$ cat src/rtl/serial_subtractor_if.sv
// Handshake and operand/result bundle for the bit-serial subtractor.
// The master side issues operations. The slave side is the subtractor itself.
interface serial_subtractor_if #(
  parameter int WIDTH = 8
);
  logic             start;
  logic [WIDTH-1:0] a;
  logic [WIDTH-1:0] b;
  logic             busy;
  logic             done;
  logic [WIDTH-1:0] diff;
  logic             borrow;
  logic             overflow;
  logic             zero;

  modport master (
    output start, a, b,
    input  busy, done, diff, borrow, overflow, zero
  );

  modport slave (
    input  start, a, b,
    output busy, done, diff, borrow, overflow, zero
  );
endinterface

$ cat src/rtl/serial_subtractor.sv
// Bit-serial subtractor: diff = a - b, one full-subtractor step per clock, LSB first.
// An operation takes WIDTH shift cycles, and done is then pulsed for one cycle.
// Result and flags are registered. They hold until the final step of the next operation.
module serial_subtractor #(
  parameter int WIDTH = 8
) (
  input logic                clk,
  input logic                rst_n,
  serial_subtractor_if.slave bus
);

  localparam int CW = (WIDTH > 1) ? $clog2(WIDTH) : 1;
  localparam logic [CW-1:0] LAST_CNT = CW'(WIDTH - 1);
  localparam logic [CW-1:0] ONE_CNT  = CW'(1);

  typedef enum logic [1:0] {
    ST_IDLE  = 2'd0,
    ST_SHIFT = 2'd1,
    ST_DONE  = 2'd2
  } state_t;

  // Borrow out of a single full-subtractor cell computing x - y - bin.
  function automatic logic fs_borrow(input logic x, input logic y, input logic bin);
    fs_borrow = (~x & y) | (~x & bin) | (y & bin);
  endfunction

  state_t           state_r;
  state_t           state_next_s;

  logic [WIDTH-1:0] a_sr_r;
  logic [WIDTH-1:0] b_sr_r;
  logic [WIDTH-1:0] diff_sr_r;
  logic             bor_r;
  logic [CW-1:0]    cnt_r;
  logic             a_msb_r;
  logic             b_msb_r;

  logic             busy_r;
  logic             done_r;
  logic [WIDTH-1:0] diff_r;
  logic             borrow_r;
  logic             overflow_r;
  logic             zero_r;

  logic             accept_s;
  logic             shift_s;
  logic             last_s;
  logic             d_s;
  logic             bor_next_s;
  logic [WIDTH-1:0] diff_step_s;

  // State register; an async reset abandons any operation in flight.
  always_ff @(posedge clk or negedge rst_n) begin
    if (!rst_n) begin
      state_r <= ST_IDLE;
    end else begin
      state_r <= state_next_s;
    end
  end

  // Next-state logic: start is honoured only from IDLE or DONE.
  always_comb begin
    state_next_s = state_r;
    case (state_r)
      ST_IDLE: begin
        if (bus.start) state_next_s = ST_SHIFT;
        else           state_next_s = ST_IDLE;
      end
      ST_SHIFT: begin
        if (cnt_r == LAST_CNT) state_next_s = ST_DONE;
        else                   state_next_s = ST_SHIFT;
      end
      ST_DONE: begin
        if (bus.start) state_next_s = ST_SHIFT;
        else           state_next_s = ST_IDLE;
      end
      default: state_next_s = ST_IDLE;
    endcase
  end

  // Per-cycle decode and the one-bit subtractor cell applied to the current LSBs.
  always_comb begin
    accept_s    = 1'b0;
    shift_s     = 1'b0;
    last_s      = 1'b0;
    d_s         = a_sr_r[0] ^ b_sr_r[0] ^ bor_r;
    bor_next_s  = fs_borrow(a_sr_r[0], b_sr_r[0], bor_r);
    diff_step_s = {d_s, diff_sr_r[WIDTH-1:1]};
    case (state_r)
      ST_IDLE:  accept_s = bus.start;
      ST_DONE:  accept_s = bus.start;
      ST_SHIFT: begin
        shift_s = 1'b1;
        if (cnt_r == LAST_CNT) last_s = 1'b1;
        else                   last_s = 1'b0;
      end
      default: begin
        accept_s = 1'b0;
        shift_s  = 1'b0;
      end
    endcase
  end

  // Operand shift registers, borrow chain and step counter.
  always_ff @(posedge clk or negedge rst_n) begin
    if (!rst_n) begin
      a_sr_r    <= {WIDTH{1'b0}};
      b_sr_r    <= {WIDTH{1'b0}};
      diff_sr_r <= {WIDTH{1'b0}};
      bor_r     <= 1'b0;
      cnt_r     <= {CW{1'b0}};
      a_msb_r   <= 1'b0;
      b_msb_r   <= 1'b0;
    end else if (accept_s) begin
      a_sr_r    <= bus.a;
      b_sr_r    <= bus.b;
      diff_sr_r <= {WIDTH{1'b0}};
      bor_r     <= 1'b0;
      cnt_r     <= {CW{1'b0}};
      a_msb_r   <= bus.a[WIDTH-1];
      b_msb_r   <= bus.b[WIDTH-1];
    end else if (shift_s) begin
      a_sr_r    <= {1'b0, a_sr_r[WIDTH-1:1]};
      b_sr_r    <= {1'b0, b_sr_r[WIDTH-1:1]};
      diff_sr_r <= diff_step_s;
      bor_r     <= bor_next_s;
      cnt_r     <= cnt_r + ONE_CNT;
    end else begin
      a_sr_r    <= a_sr_r;
      b_sr_r    <= b_sr_r;
      diff_sr_r <= diff_sr_r;
      bor_r     <= bor_r;
      cnt_r     <= cnt_r;
    end
  end

  // Registered handshake and result flags. Results update only on the final bit step.
  always_ff @(posedge clk or negedge rst_n) begin
    if (!rst_n) begin
      busy_r     <= 1'b0;
      done_r     <= 1'b0;
      diff_r     <= {WIDTH{1'b0}};
      borrow_r   <= 1'b0;
      overflow_r <= 1'b0;
      zero_r     <= 1'b0;
    end else begin
      busy_r <= (state_next_s == ST_SHIFT);
      done_r <= (state_next_s == ST_DONE);
      if (last_s) begin
        diff_r     <= diff_step_s;
        borrow_r   <= bor_next_s;
        zero_r     <= (diff_step_s == {WIDTH{1'b0}});
        overflow_r <= (a_msb_r != b_msb_r) && (d_s != a_msb_r);
      end else begin
        diff_r     <= diff_r;
        borrow_r   <= borrow_r;
        zero_r     <= zero_r;
        overflow_r <= overflow_r;
      end
    end
  end

  assign bus.busy     = busy_r;
  assign bus.done     = done_r;
  assign bus.diff     = diff_r;
  assign bus.borrow   = borrow_r;
  assign bus.overflow = overflow_r;
  assign bus.zero     = zero_r;

endmodule
$ cat src/flat_wrapper.sv
// flat-port wrapper written by rule: the top's interface ports become plain ports
module serial_subtractor_flat 
#(
  parameter int WIDTH = 8
)
  (clk, rst_n, bus_start, bus_a, bus_b, bus_busy, bus_done, bus_diff, bus_borrow, bus_overflow, bus_zero);
  serial_subtractor_if #(.WIDTH(WIDTH)) bus_i ();
  input logic clk;
  input logic rst_n;
  input wire logic [$bits(bus_i.start)-1:0] bus_start;
  input wire logic [$bits(bus_i.a)-1:0] bus_a;
  input wire logic [$bits(bus_i.b)-1:0] bus_b;
  output wire logic [$bits(bus_i.busy)-1:0] bus_busy;
  output wire logic [$bits(bus_i.done)-1:0] bus_done;
  output wire logic [$bits(bus_i.diff)-1:0] bus_diff;
  output wire logic [$bits(bus_i.borrow)-1:0] bus_borrow;
  output wire logic [$bits(bus_i.overflow)-1:0] bus_overflow;
  output wire logic [$bits(bus_i.zero)-1:0] bus_zero;
  assign bus_i.start = bus_start;
  assign bus_i.a = bus_a;
  assign bus_i.b = bus_b;
  assign bus_busy = bus_i.busy;
  assign bus_done = bus_i.done;
  assign bus_diff = bus_i.diff;
  assign bus_borrow = bus_i.borrow;
  assign bus_overflow = bus_i.overflow;
  assign bus_zero = bus_i.zero;
  serial_subtractor #(.WIDTH(WIDTH)) u_core (.clk(clk), .rst_n(rst_n), .bus(bus_i));
endmodule
$ cat config.mk
export PLATFORM = ihp-sg13g2
export DESIGN_NAME = serial_subtractor_flat
export DESIGN_NICKNAME = d
export VERILOG_FILES = /design/src/rtl/serial_subtractor_if.sv /design/src/rtl/serial_subtractor.sv /design/src/flat_wrapper.sv
export SDC_FILE = /design/constraint.sdc
export NUM_CORES = 1
export LEC_CHECK = 0
export BUFFER_PORTS_ARGS = -buffer_cell sg13g2_buf_1
export CAP_MARGIN = 40
export CORE_MARGIN = 25
export CORE_UTILIZATION = 35
export DETAILED_ROUTE_END_ITERATION = 7
export HOLD_SLACK_MARGIN = 0.08
export SKIP_CTS_REPAIR_TIMING = 1
export SYNTH_ARGS = -nofsm -noshare
export SYNTH_HDL_FRONTEND = slang
export SYNTH_SLANG_ARGS = --single-unit
export TNS_END_PERCENT = 10
$ cat constraint.sdc
create_clock -name clk -period 1.3 [get_ports clk]
set_input_delay 0.26 -clock clk [delete_from_list [all_inputs] [get_ports clk]]
set_output_delay 0.26 -clock clk [all_outputs]
set_load 0.03 [all_outputs]
## Yosys cells after proc, flatten, opt, wreduce, memory -nomap -nowiden

Index checks and enable logic that the tools add are counted.

- Register bits after elaboration: 45
- Bits of input ports: 19
- Output and inout bits: 13
- Word-level logic and storage cells: 52

- $add $sub $neg: 1
- Equality and inequality tests: 7
- Muxes and demuxes: 17
- Bitwise logic cells: 8
- Reduce and logical (&&, ||, !) cells: 5

Operator list:

| cell | count |
|---|---|
| $mux W8 | 6 |
| $logic_not A8 Y1 | 1 |
| $mux W1 | 7 |
| $mux W3 | 2 |
| $eq A2 B1 Y1 const B | 2 |
| $eq A2 B2 Y1 const B | 2 |
| $pmux W2 S2 | 1 |
| $add A3 B1 Y3 const B | 1 |
| $and A1 B1 Y1 | 3 |
| $eq A3 B3 Y1 const B | 1 |
| $logic_not A2 Y1 | 1 |
| $mux W2 | 1 |
| $ne A1 B1 Y1 | 2 |
| $or A1 B1 Y1 | 2 |
| $reduce_bool A2 Y1 | 1 |
| $reduce_or A2 Y1 | 1 |
| $xor A1 B1 Y1 | 2 |
| $logic_and A1 B1 Y1 | 1 |
| $not A1 Y1 | 1 |

## Longest topological paths before layout

Gate-level depths: netlist of run 1.

- Depth in word-level cells: 6
- Depth in mapped cells: 6
- Depth with buffers taken out: 5

## Least setup slack after synthesis of run 1

No wires, ideal clock.

- Path type: reg-to-reg
- From: register u_core.bus.done (netlist name)
- To: register u_core.diff_r[1], in the netlist u_core.bus.diff[1]
- Setup time: 0.122 ns
- Data arrival time: 0.813 ns
- Required time: 1.178 ns
- Path slack: 0.364 ns
- Cell stages (with the launch flop): 6
- Buffers on the path: 2
- Clock period less this slack: 0.936 ns
- Path through: dfrbpq_1 -> nand2b_2 -> or2_1 -> buf_4 -> buf_8 -> mux2_1

RTL lines:

| what | RTL line | source |
|---|---|---|
| to (signal assigned) | serial_subtractor.sv:142 | `diff_r <= {WIDTH{1'b0}};` |
| to (signal assigned) | serial_subtractor.sv:150 | `diff_r <= diff_step_s;` |
| to (signal assigned) | serial_subtractor.sv:155 | `diff_r <= diff_r;` |
| to (decl) | serial_subtractor.sv:40 | `logic [WIDTH-1:0] diff_r;` |

## Worst setup path after layout of run 1

- From: register u_core.state_r[0]
- To: register u_core.diff_sr_r[2]

- Cells in the longest elaborated chain, start to end: 4
- Elaborated cells on any way between the ends: 8
- Those cells by class: 2 x eq/ne; 3 x mux; 3 x reduce/logical

RTL lines:

| what | RTL line | source |
|---|---|---|
| from (decl) | serial_subtractor.sv:27 | `state_t state_r;` |
| from (signal assigned) | serial_subtractor.sv:57 | `state_r <= state_next_s;` |
| $eq A2 B2 Y1 / $logic_not A2 Y1 (equally long branches) | serial_subtractor.sv:89 | `case (state_r)` |
| $reduce_or A2 Y1 (no source line) | n/a |  |
| $mux W1 | serial_subtractor.sv:89 |  |
| $mux W8 / $reduce_bool A2 Y1 (equally long branches) | n/a |  |
| to (signal assigned) | serial_subtractor.sv:109 | `diff_sr_r <= {WIDTH{1'b0}};` |
| to (signal assigned) | serial_subtractor.sv:117 | `diff_sr_r <= {WIDTH{1'b0}};` |
| to (signal assigned) | serial_subtractor.sv:125 | `diff_sr_r <= diff_step_s;` |
| to (decl) | serial_subtractor.sv:32 | `logic [WIDTH-1:0] diff_sr_r;` |

Several ways; a longest one is shown, not always the timed one.
A chain may end at the register's enable or synchronous reset.

==> results.toml, run 1 <==
[logic_synthesis]
synth_cell_types = 29
syn_avg_cell_area_um2 = 19.7
synth_fp_nets = 187
syn_inst = 168
syn_area_um2 = 3310
yosys_warnings = 1
synth_area_leaders = "dfrbpq_1 62%, mux2_1 5.5%, nand2_1 5.1%"
synth.top_cell.area_share = 0.622
yosysSeqAreaShare = 0.622
synthFlopType = "dfrbpq_1"
yosysTopAreaCell = "dfrbpq_1"
synth-seq-cells = 42

[timing]
tightest_slew_ns = 0.230
period_share = 0.802
hold_viol = 0
drv_fanout = 0
relSlewSlack = 0.908
clock_skew_ns = 0.00365
fmax_ghz = 0.959
finalSetupTns_ns = 0
hold_slack_ns = 0.181
drv_slew = 0
rsz0062_at_grt = "false"
min_period_ns = 1.04
finalSetupViolations = 0

[final_layout]
drive_gt1_frac = 0.0901
final_cells = 222
nets = 237
fillers = 577
diodes = 0
syn_to_final_growth_pct = 13.0
final_cell_mix = "42 x buf_1, 42 x dfrbpq_1, 23 x nand2_1, 16 x o21ai_1, 16 x inv_1"

[floorplan]
die-area_um2 = 21700
die_h_um = 147
die_w_um = 147
core_um2 = 9120
num_io_pins = 32
taps = 0
start_util = 0.363
fp-row-count = 25

[global_route]
antenna_found_initial = 0
track_usage = 0.0384
grt_pass1_vias = 1331
grt_max_degree = 9
gr-total-overflow = 0
grt_pass1_wl_mm = 8.92

[cts]
cts-root-buf = "buf_4"
cts_made_buffers = 9
htreeDepth = 3
clockBufferDepth = 2
cts.sink_count = 42
cts_tree = "built"
insertion_delay_ns = 0.23
clk_pin_slew_worst_paths_ns = 0.04

[route]
drc = 0
drt_iter0_drc = 85
vias_per_cell = 5.78
wl_per_cell_um = 25.1
routed_wl_mm = 5.58
drtPass1Iterations = 4
drtAntennaViolNets = 0
vias = 1284

[setup_path]
startpoint_type = "register"
path_class = "register to register"
crit_fanout = 7
cp.arrival_ns = 1.16
required_ns = 1.42
critPathCaptureType = "register"

[power]
p_comb_frac = 0.251
p_leak_nw = 349
p_int_mw = 3.21
swShare = 0.264
p_switching_mw = 1.15
power_density_nw_per_um2 = 1170
ir_drop_mv = 4.54
pwr-share-seq = 0.620
clkPwrFrac = 0.129

[status]
status = "completed"

[hold_path]
worst_hold_path_type = "input pin to register"

[job]
drv_cap = 0

[placed_design]
port_buffers = 31
dp_hpwl_mm = 4.26
gp_congestion = 0.469
placed_cells = 207
==> metrics by stage <==
| step | power (mW) | util | cell area [µm²] | setup slack [ns] |
|---|---|---|---|---|
| 2_1_floorplan | 3.53 | - | 3310 | 0.364 |
| 3_3_place_gp | 3.81 | 0.392 | 3570 | 0.246 |
| 3_5_place_dp | 3.84 | 0.392 | 3570 | 0.222 |
| 4_1_cts | 4.40 | 0.410 | 3730 | 0.246 |
| 5_1_grt | 4.63 | 0.410 | 3730 | 0.164 |
| 6_report | 4.36 | 0.410 | 3730 | 0.257 |
==> layer usage <==
metal | GRT usage | wire length (µm)
Metal2 | 0.109 | 3370
Metal3 | 0.0515 | 2190
Metal4 | 0 | 24
Metal5 | 0 | 0
==> final timing paths <==
kind,start,end,slack [ns],cells past startpoint
hold reg to reg,u_core.bus.borrow,u_core.bus.borrow,0.29,2
max in group asynchronous,rst_n,u_core.diff_sr_r[1],0.64,2
min in group asynchronous,rst_n,u_core.a_sr_r[2],0.37,1
setup / recovery,u_core.state_r[0],u_core.diff_sr_r[2],0.26,5
hold / removal,bus_b[5],u_core.b_sr_r[5],0.18,3
setup reg to reg,u_core.state_r[0],u_core.diff_sr_r[2],0.26,5
==> power groups by stage <==
stage,clock network (mW),logic (mW),registers [mW]
5_1_grt,0.638,1.24,2.75
6_report,0.563,1.10,2.70
3_3_place_gp,0,1.09,2.72
3_5_place_dp,0,1.11,2.73
4_1_cts,0.578,1.12,2.71
2_1_floorplan,0,0.729,2.80
==> flip-flops by register name (all words and copies together) (netlist names), 3 cells and up <==
register and cells:
u_core.a_sr_r 8, u_core.b_sr_r 8, u_core.bus.diff 8, u_core.diff_sr_r 7, u_core.cnt_r 3
==> final cells by class <==
cell class                 instances  area [µm²]  share of cell area
clock inverter                     6        32.7             0.00875
timing repair buffer              49         383               0.103
sequential                        42        2060               0.551
inverter                          11        61.7              0.0165
clock buffer                       9         131              0.0350
multi-input combinational        105        1070               0.286
==> critical path, stage by stage, from the launching register on <==
cell and delay [ns]:
dfrbpq_1 0.22, nor2b_2 0.21, buf_1 0.17, buf_1 0.18, a22oi_1 0.11, inv_1 0.04
==> cells in the mapped netlist, types with 2 or more instances <==
cell,count
nand2_1,23
nor3_1,2
mux2_1,10
inv_1,10
a21o_1,2
buf_2,3
and2_1,11
buf_8,2
nand3_1,3
buf_1,4
dfrbpq_1,42
nor2b_1,2
o21ai_1,16
xnor2_1,2
a21oi_1,11
a22oi_1,12
==> kinds of logic (layout without fill, tap and decap cells) <==
| logic type | Yosys count | after routing | synth area share |
|---|---|---|---|
| AOI/OAI and AO/OA | 41 | 41 | 0.121 |
| xor gates and xnor gates | 3 | 3 | 0.0132 |
| buffers and inverters | 21 | 75 | 0.0543 |
| DFF | 42 | 42 | 0.622 |
| muxes | 10 | 10 | 0.0549 |
| and+or+nand+nor | 51 | 51 | 0.134 |
(Power assumes the default switching activity.)
==> inputs of run 2 (changes only) <==
==> constraint.sdc (replaced) <==
create_clock -name clk -period 0.96 [get_ports clk]
set_input_delay 0.192 -clock clk [delete_from_list [all_inputs] [get_ports clk]]
set_output_delay 0.192 -clock clk [all_outputs]
set_load 0.03 [all_outputs]
==> run 2 against run 1 <==
Net effect: hold slack lost 0.060 ns; register-to-register slack worse by 0.18 ns; highest routed layer unchanged; die area stayed put; largest cell class unchanged; critical path depth unchanged; sequential share of layout area shrank 2.4 points; via count increased by 3.0%; final cell count increased by 5.4%; global-route usage decreased by 0.11 points; critical path type unchanged; combinational power rose by 55%; sequential power grew 36%; utilization up 1.9 points.
==> results.toml, run 2 (synthesized netlist as in run 1, its figures left out) <==
[final_layout]
design_area_um2 = 3910
final_cell_mix = "45 x buf_1, 41 x dfrbpq_1, 23 x nand2_1, 16 x o21ai_1, 16 x inv_1"
finalCoreUtilization = 0.429
layout_commonest_cell = "buf_1"
nets = 249
final_cells = 234
drive_gt1_frac = 0.132
diodes = 0
syn_to_final_growth_pct = 18.3

[setup_path]
path_class = "register to register"
cp.arrival_ns = 0.98
crit_fanout = 6
startpoint_type = "register"
critPathCaptureType = "register"
required_ns = 1.06

[global_route]
gr-total-overflow = 0
grt_pass1_vias = 1414
grt_max_degree = 9
grt_pass1_wl_mm = 8.90
antenna_found_initial = 0
track_usage = 0.0373

[placed_design]
dpl-instance-area_um2 = 3720
dp_hpwl_mm = 4.34
port_buffers = 31
gp_congestion = 0.469
pre_cts_ws_ns = 0.0318
placed_cells = 219

[cts]
cts_made_buffers = 9
cts.sink_count = 42
clk_pin_slew_worst_paths_ns = 0.04
insertion_delay_ns = 0.22
clockBufferDepth = 2
cts-root-buf = "buf_4"
cts_tree = "built"
htreeDepth = 3

[floorplan]
taps = 0
die_w_um = 147
num_io_pins = 32
fp-row-count = 25
start_util = 0.363
die_h_um = 147
die-area_um2 = 21700
core_um2 = 9120

[power]
clkPwrFrac = 0.122
pwr-share-seq = 0.599
p_switching_mw = 1.58
power_density_nw_per_um2 = 1560
p_int_mw = 4.52
ir_drop_mv = 8.66
p_comb_frac = 0.279
swShare = 0.259
p_leak_nw = 344

[timing]
rsz0062_at_grt = "false"
fmax_ghz = 1.13
min_period_ns = 0.887
relSlewSlack = 0.910
finalSetupViolations = 0
fin_ws_ns = 0.0731
clock_skew_ns = 0.00456
finalSetupTns_ns = 0
drv_fanout = 0
drv_slew = 0
hold_viol = 0
period_share = 0.924
tightest_slew_ns = 0.226

[route]
routed_wl_mm = 5.48
drt-metal2-wl_mm = 3.22
drtAntennaViolNets = 0
drc = 0
drtPass1Iterations = 4
vias_per_cell = 5.65
wl_metal3_mm = 2.13
vias = 1322
drt_iter0_drc = 58
wl_per_cell_um = 23.4
route.metal4.wl_um = 122

[status]
status = "completed"

[hold_path]
worst_hold_path_type = "input pin to register"

[job]
drv_cap = 0
-- run 2: cell types whose count changed in the layout (fill, tap and decap cells not counted), sizes merged --
cell,previous run,this run
buf,58,70
-- run 2: worst paths after layout --
check	endpoint	start	slack [ns]	cells past startpoint
setup / recovery	u_core.b_sr_r[2]	u_core.state_r[0]	0.07	5
hold / removal	u_core.b_sr_r[5]	bus_b[5]	0.12	3
setup reg to reg	u_core.b_sr_r[2]	u_core.state_r[0]	0.07	5
hold reg to reg	u_core.bus.borrow	u_core.bus.borrow	0.29	2
max in group asynchronous	u_core.diff_sr_r[5]	rst_n	0.42	3
min in group asynchronous	u_core.a_sr_r[2]	rst_n	0.25	2
-- run 2: area by class of cell --
type	instances	area (µm²)
fill	564	5210
clock buffer	9	131
sequential	42	2060
clock inverter	6	32.7
inverter	11	61.7
multi-input combinational	105	1070
timing repair buffer	61	555
-- run 2: power groups by stage --
stage | Clock (mW) | Combinational [mW] | Sequential [mW]
4_1_cts | 0.769 | 1.68 | 3.66
6_report | 0.743 | 1.70 | 3.66
5_1_grt | 0.852 | 1.90 | 3.72
3_3_place_gp | 0 | 1.64 | 3.68
2_1_floorplan | 0 | 0.988 | 3.79
3_5_place_dp | 0 | 1.68 | 3.69
-- run 2: per-stage QoR --
step                      hold WS (ns)  power [mW]
after floorplan                  0.266        4.78
after global routing             0.101        6.47
final                            0.121        6.10
after global placement           0.274        5.33
after CTS                        0.110        6.11
after detailed placement         0.280        5.36
-- run 2: per-layer routing --
| layer | share of wire | vias to the layer above | track usage |
|---|---|---|---|
| Metal1 | - | 738 | - |
| Metal2 | 0.59 | 576 | 0.105 |
| Metal3 | 0.39 | 8 | 0.0510 |
| Metal4 | 0.022 | 0 | 0 |
| Metal5 | 0 | - | 0 |
-- run 2: worst max-delay path, stage by stage, from the launching register on --
cell	delay [ns]
dfrbpq_2	0.22
nor2b_2	0.20
buf_1	0.13
and2_1	0.09
a21oi_1	0.03
o21ai_1	0.08
==> inputs of run 3 (changes only) <==
--- a/config.mk
+++ b/config.mk
@@ -6,11 +6,13 @@
 export NUM_CORES = 1
 export LEC_CHECK = 0
 export BUFFER_PORTS_ARGS = -buffer_cell sg13g2_buf_1
-export CAP_MARGIN = 40
+export CAP_MARGIN = 20
+export CORE_ASPECT_RATIO = 2
 export CORE_MARGIN = 25
 export CORE_UTILIZATION = 35
 export DETAILED_ROUTE_END_ITERATION = 7
 export HOLD_SLACK_MARGIN = 0.08
+export SETUP_SLACK_MARGIN = 0.2
 export SKIP_CTS_REPAIR_TIMING = 1
 export SYNTH_ARGS = -nofsm -noshare
 export SYNTH_HDL_FRONTEND = slang
==> run 3 against run 2 <==
Net effect: non-clock buffer count fell by 1; global-route usage is 0.090 points higher; clock skew about the same; sequential share of layout area is 1.6 points lower; utilization rose by 2.3 points; first-iteration DRC count decreased by 59%; final cell count fell by 0.43%; combinational power up 14%.
==> results.toml, run 3 (synthesized netlist as in run 1, its figures left out) <==
[status]
status = "completed"

[timing]
tightest_slew_ns = 0.158
drv_slew = 0
relSlewSlack = 0.937
fmax_ghz = 1.12
rsz0062_at_grt = "true"
period_share = 0.929
min_period_ns = 0.892
clock_skew_ns = 0.00481
finalSetupViolations = 0
hold_slack_ns = 0.119
drv_fanout = 0
hold_viol = 0

[final_layout]
final_cell_mix = "35 x buf_1, 29 x dfrbpq_1, 22 x nand2_1, 16 x o21ai_1, 16 x inv_1"
layout_commonest_cell = "buf_1"
diodes = 0
finalCoreUtilization = 0.452
final_cells = 233
drive_gt1_frac = 0.227
nets = 248
syn_to_final_growth_pct = 23.3

[placed_design]
gp_congestion = 0.478
port_buffers = 31
placed_cells = 213
dp_hpwl_mm = 4.62

[cts]
insertion_delay_ns = 0.22
cts.sink_count = 42
clk_pin_slew_worst_paths_ns = 0.04
cts-root-buf = "buf_4"
cts_made_buffers = 9
htreeDepth = 3
cts_tree = "built"
clockBufferDepth = 2

[global_route]
grt_max_degree = 9
track_usage = 0.0382
gr-total-overflow = 0
grt_pass1_wl_mm = 9.13
grt_pass1_vias = 1375
antenna_found_initial = 0

[route]
drt_iter0_drc = 24
wl_per_cell_um = 24.5
drc = 0
routed_wl_mm = 5.70
drtPass1Iterations = 4
vias = 1282
drtAntennaViolNets = 0
vias_per_cell = 5.50

[job]
drv_cap = 0

[setup_path]
r2r_slack_ns = 0.07
startpoint_type = "register"
worstReg2RegEnd = "u_core.b_sr_r[4]"
worstReg2RegStart = "u_core.state_r[0]"
cp.arrival_ns = 0.99
reg2reg_depth = 5
path_class = "register to register"
critPathCaptureType = "register"
required_ns = 1.05
crit_fanout = 6

[power]
p_comb_frac = 0.303
pwr-share-seq = 0.581
ir_drop_mv = 9.21
clkPwrFrac = 0.116
swShare = 0.255
p_int_mw = 4.78
p_leak_nw = 330
power_density_nw_per_um2 = 1570
p_switching_mw = 1.63

[floorplan]
num_io_pins = 32
die-area_um2 = 22300
die_w_um = 119
start_util = 0.367
taps = 0
fp-row-count = 35
core_um2 = 9020
die_h_um = 187

[hold_path]
min_delay_path_depth = 3
hold_end = "u_core.a_sr_r[6]"
min_from = "bus_a[6]"
worst_hold_path_type = "input pin to register"
[run 3: changes by cell type in the layout (fill, tap and decap cells not counted)]
| cell | before | now |
|---|---|---|
| nand2_2 | 0 | 1 |
| buf_2 | 9 | 7 |
| dfrbpq_2 | 1 | 13 |
| buf_8 | 5 | 13 |
| nand2_1 | 23 | 22 |
| buf_4 | 11 | 14 |
| dfrbpq_1 | 41 | 29 |
| buf_1 | 45 | 35 |
[run 3: routing by layer]
metal,global-route usage,up-vias,wire length (µm),part of all wire
Metal5,0,-,0,0
Metal4,0,0,108,0.019
Metal3,0.0514,16,2120,0.37
Metal2,0.107,533,3470,0.61
Metal1,-,733,-,-
[run 3: worst max path at each step]
stage	slack [ns]	start	depth (start not counted)	endpoint
4_1_cts	0.008	u_core.state_r[0]	5	u_core.b_sr_r[5]
3_3_place_gp	0.04	u_core.state_r[0]	5	u_core.a_sr_r[6]
3_5_place_dp	0.02	u_core.state_r[0]	5	u_core.b_sr_r[5]
5_1_grt	-0.02	u_core.state_r[0]	5	u_core.a_sr_r[4]
2_1_floorplan	0.09	u_core.bus.done	5	u_core.bus.diff[1]
6_report	0.07	u_core.state_r[0]	5	u_core.b_sr_r[4]
[run 3: worst max-delay path, cell delays in order (launching register included)]
cell	delay (ns)
dfrbpq_2	0.21
nor2b_2	0.18
buf_2	0.13
and2_1	0.10
a21oi_1	0.04
o21ai_1	0.09
[run 3: area by class of cell]
type	count	area, µm²
Timing Repair Buffer	60	697
Clock inverter	6	32.7
Clock buffer	9	131
Sequential cell	42	2080
Fill cell	561	4940
Inverter	11	61.7
Multi-Input combinational cell	105	1070
[run 3: power groups by stage]
stage,sequential (mW),combinational (mW),clock (mW)
after floorplan,3.79,0.988,0
after global placement,3.68,1.54,0
after detailed placement,3.70,1.59,0
after CTS,3.66,1.59,0.774
after global routing,3.80,2.16,0.847
final,3.73,1.94,0.742
[run 3: stage by stage]
stage / TNS [ns] / power, mW / setup slack (ns) / area [µm²]
after floorplan: 0 / 4.78 / 0.0919 / 3310
after global placement: 0 / 5.22 / 0.0353 / 3650
after detailed placement: 0 / 5.28 / 0.0233 / 3650
after CTS: 0 / 6.03 / 0.00789 / 3810
after global routing: -0.0511 / 6.80 / -0.0203 / 4080
final: 0 / 6.41 / 0.0677 / 4080
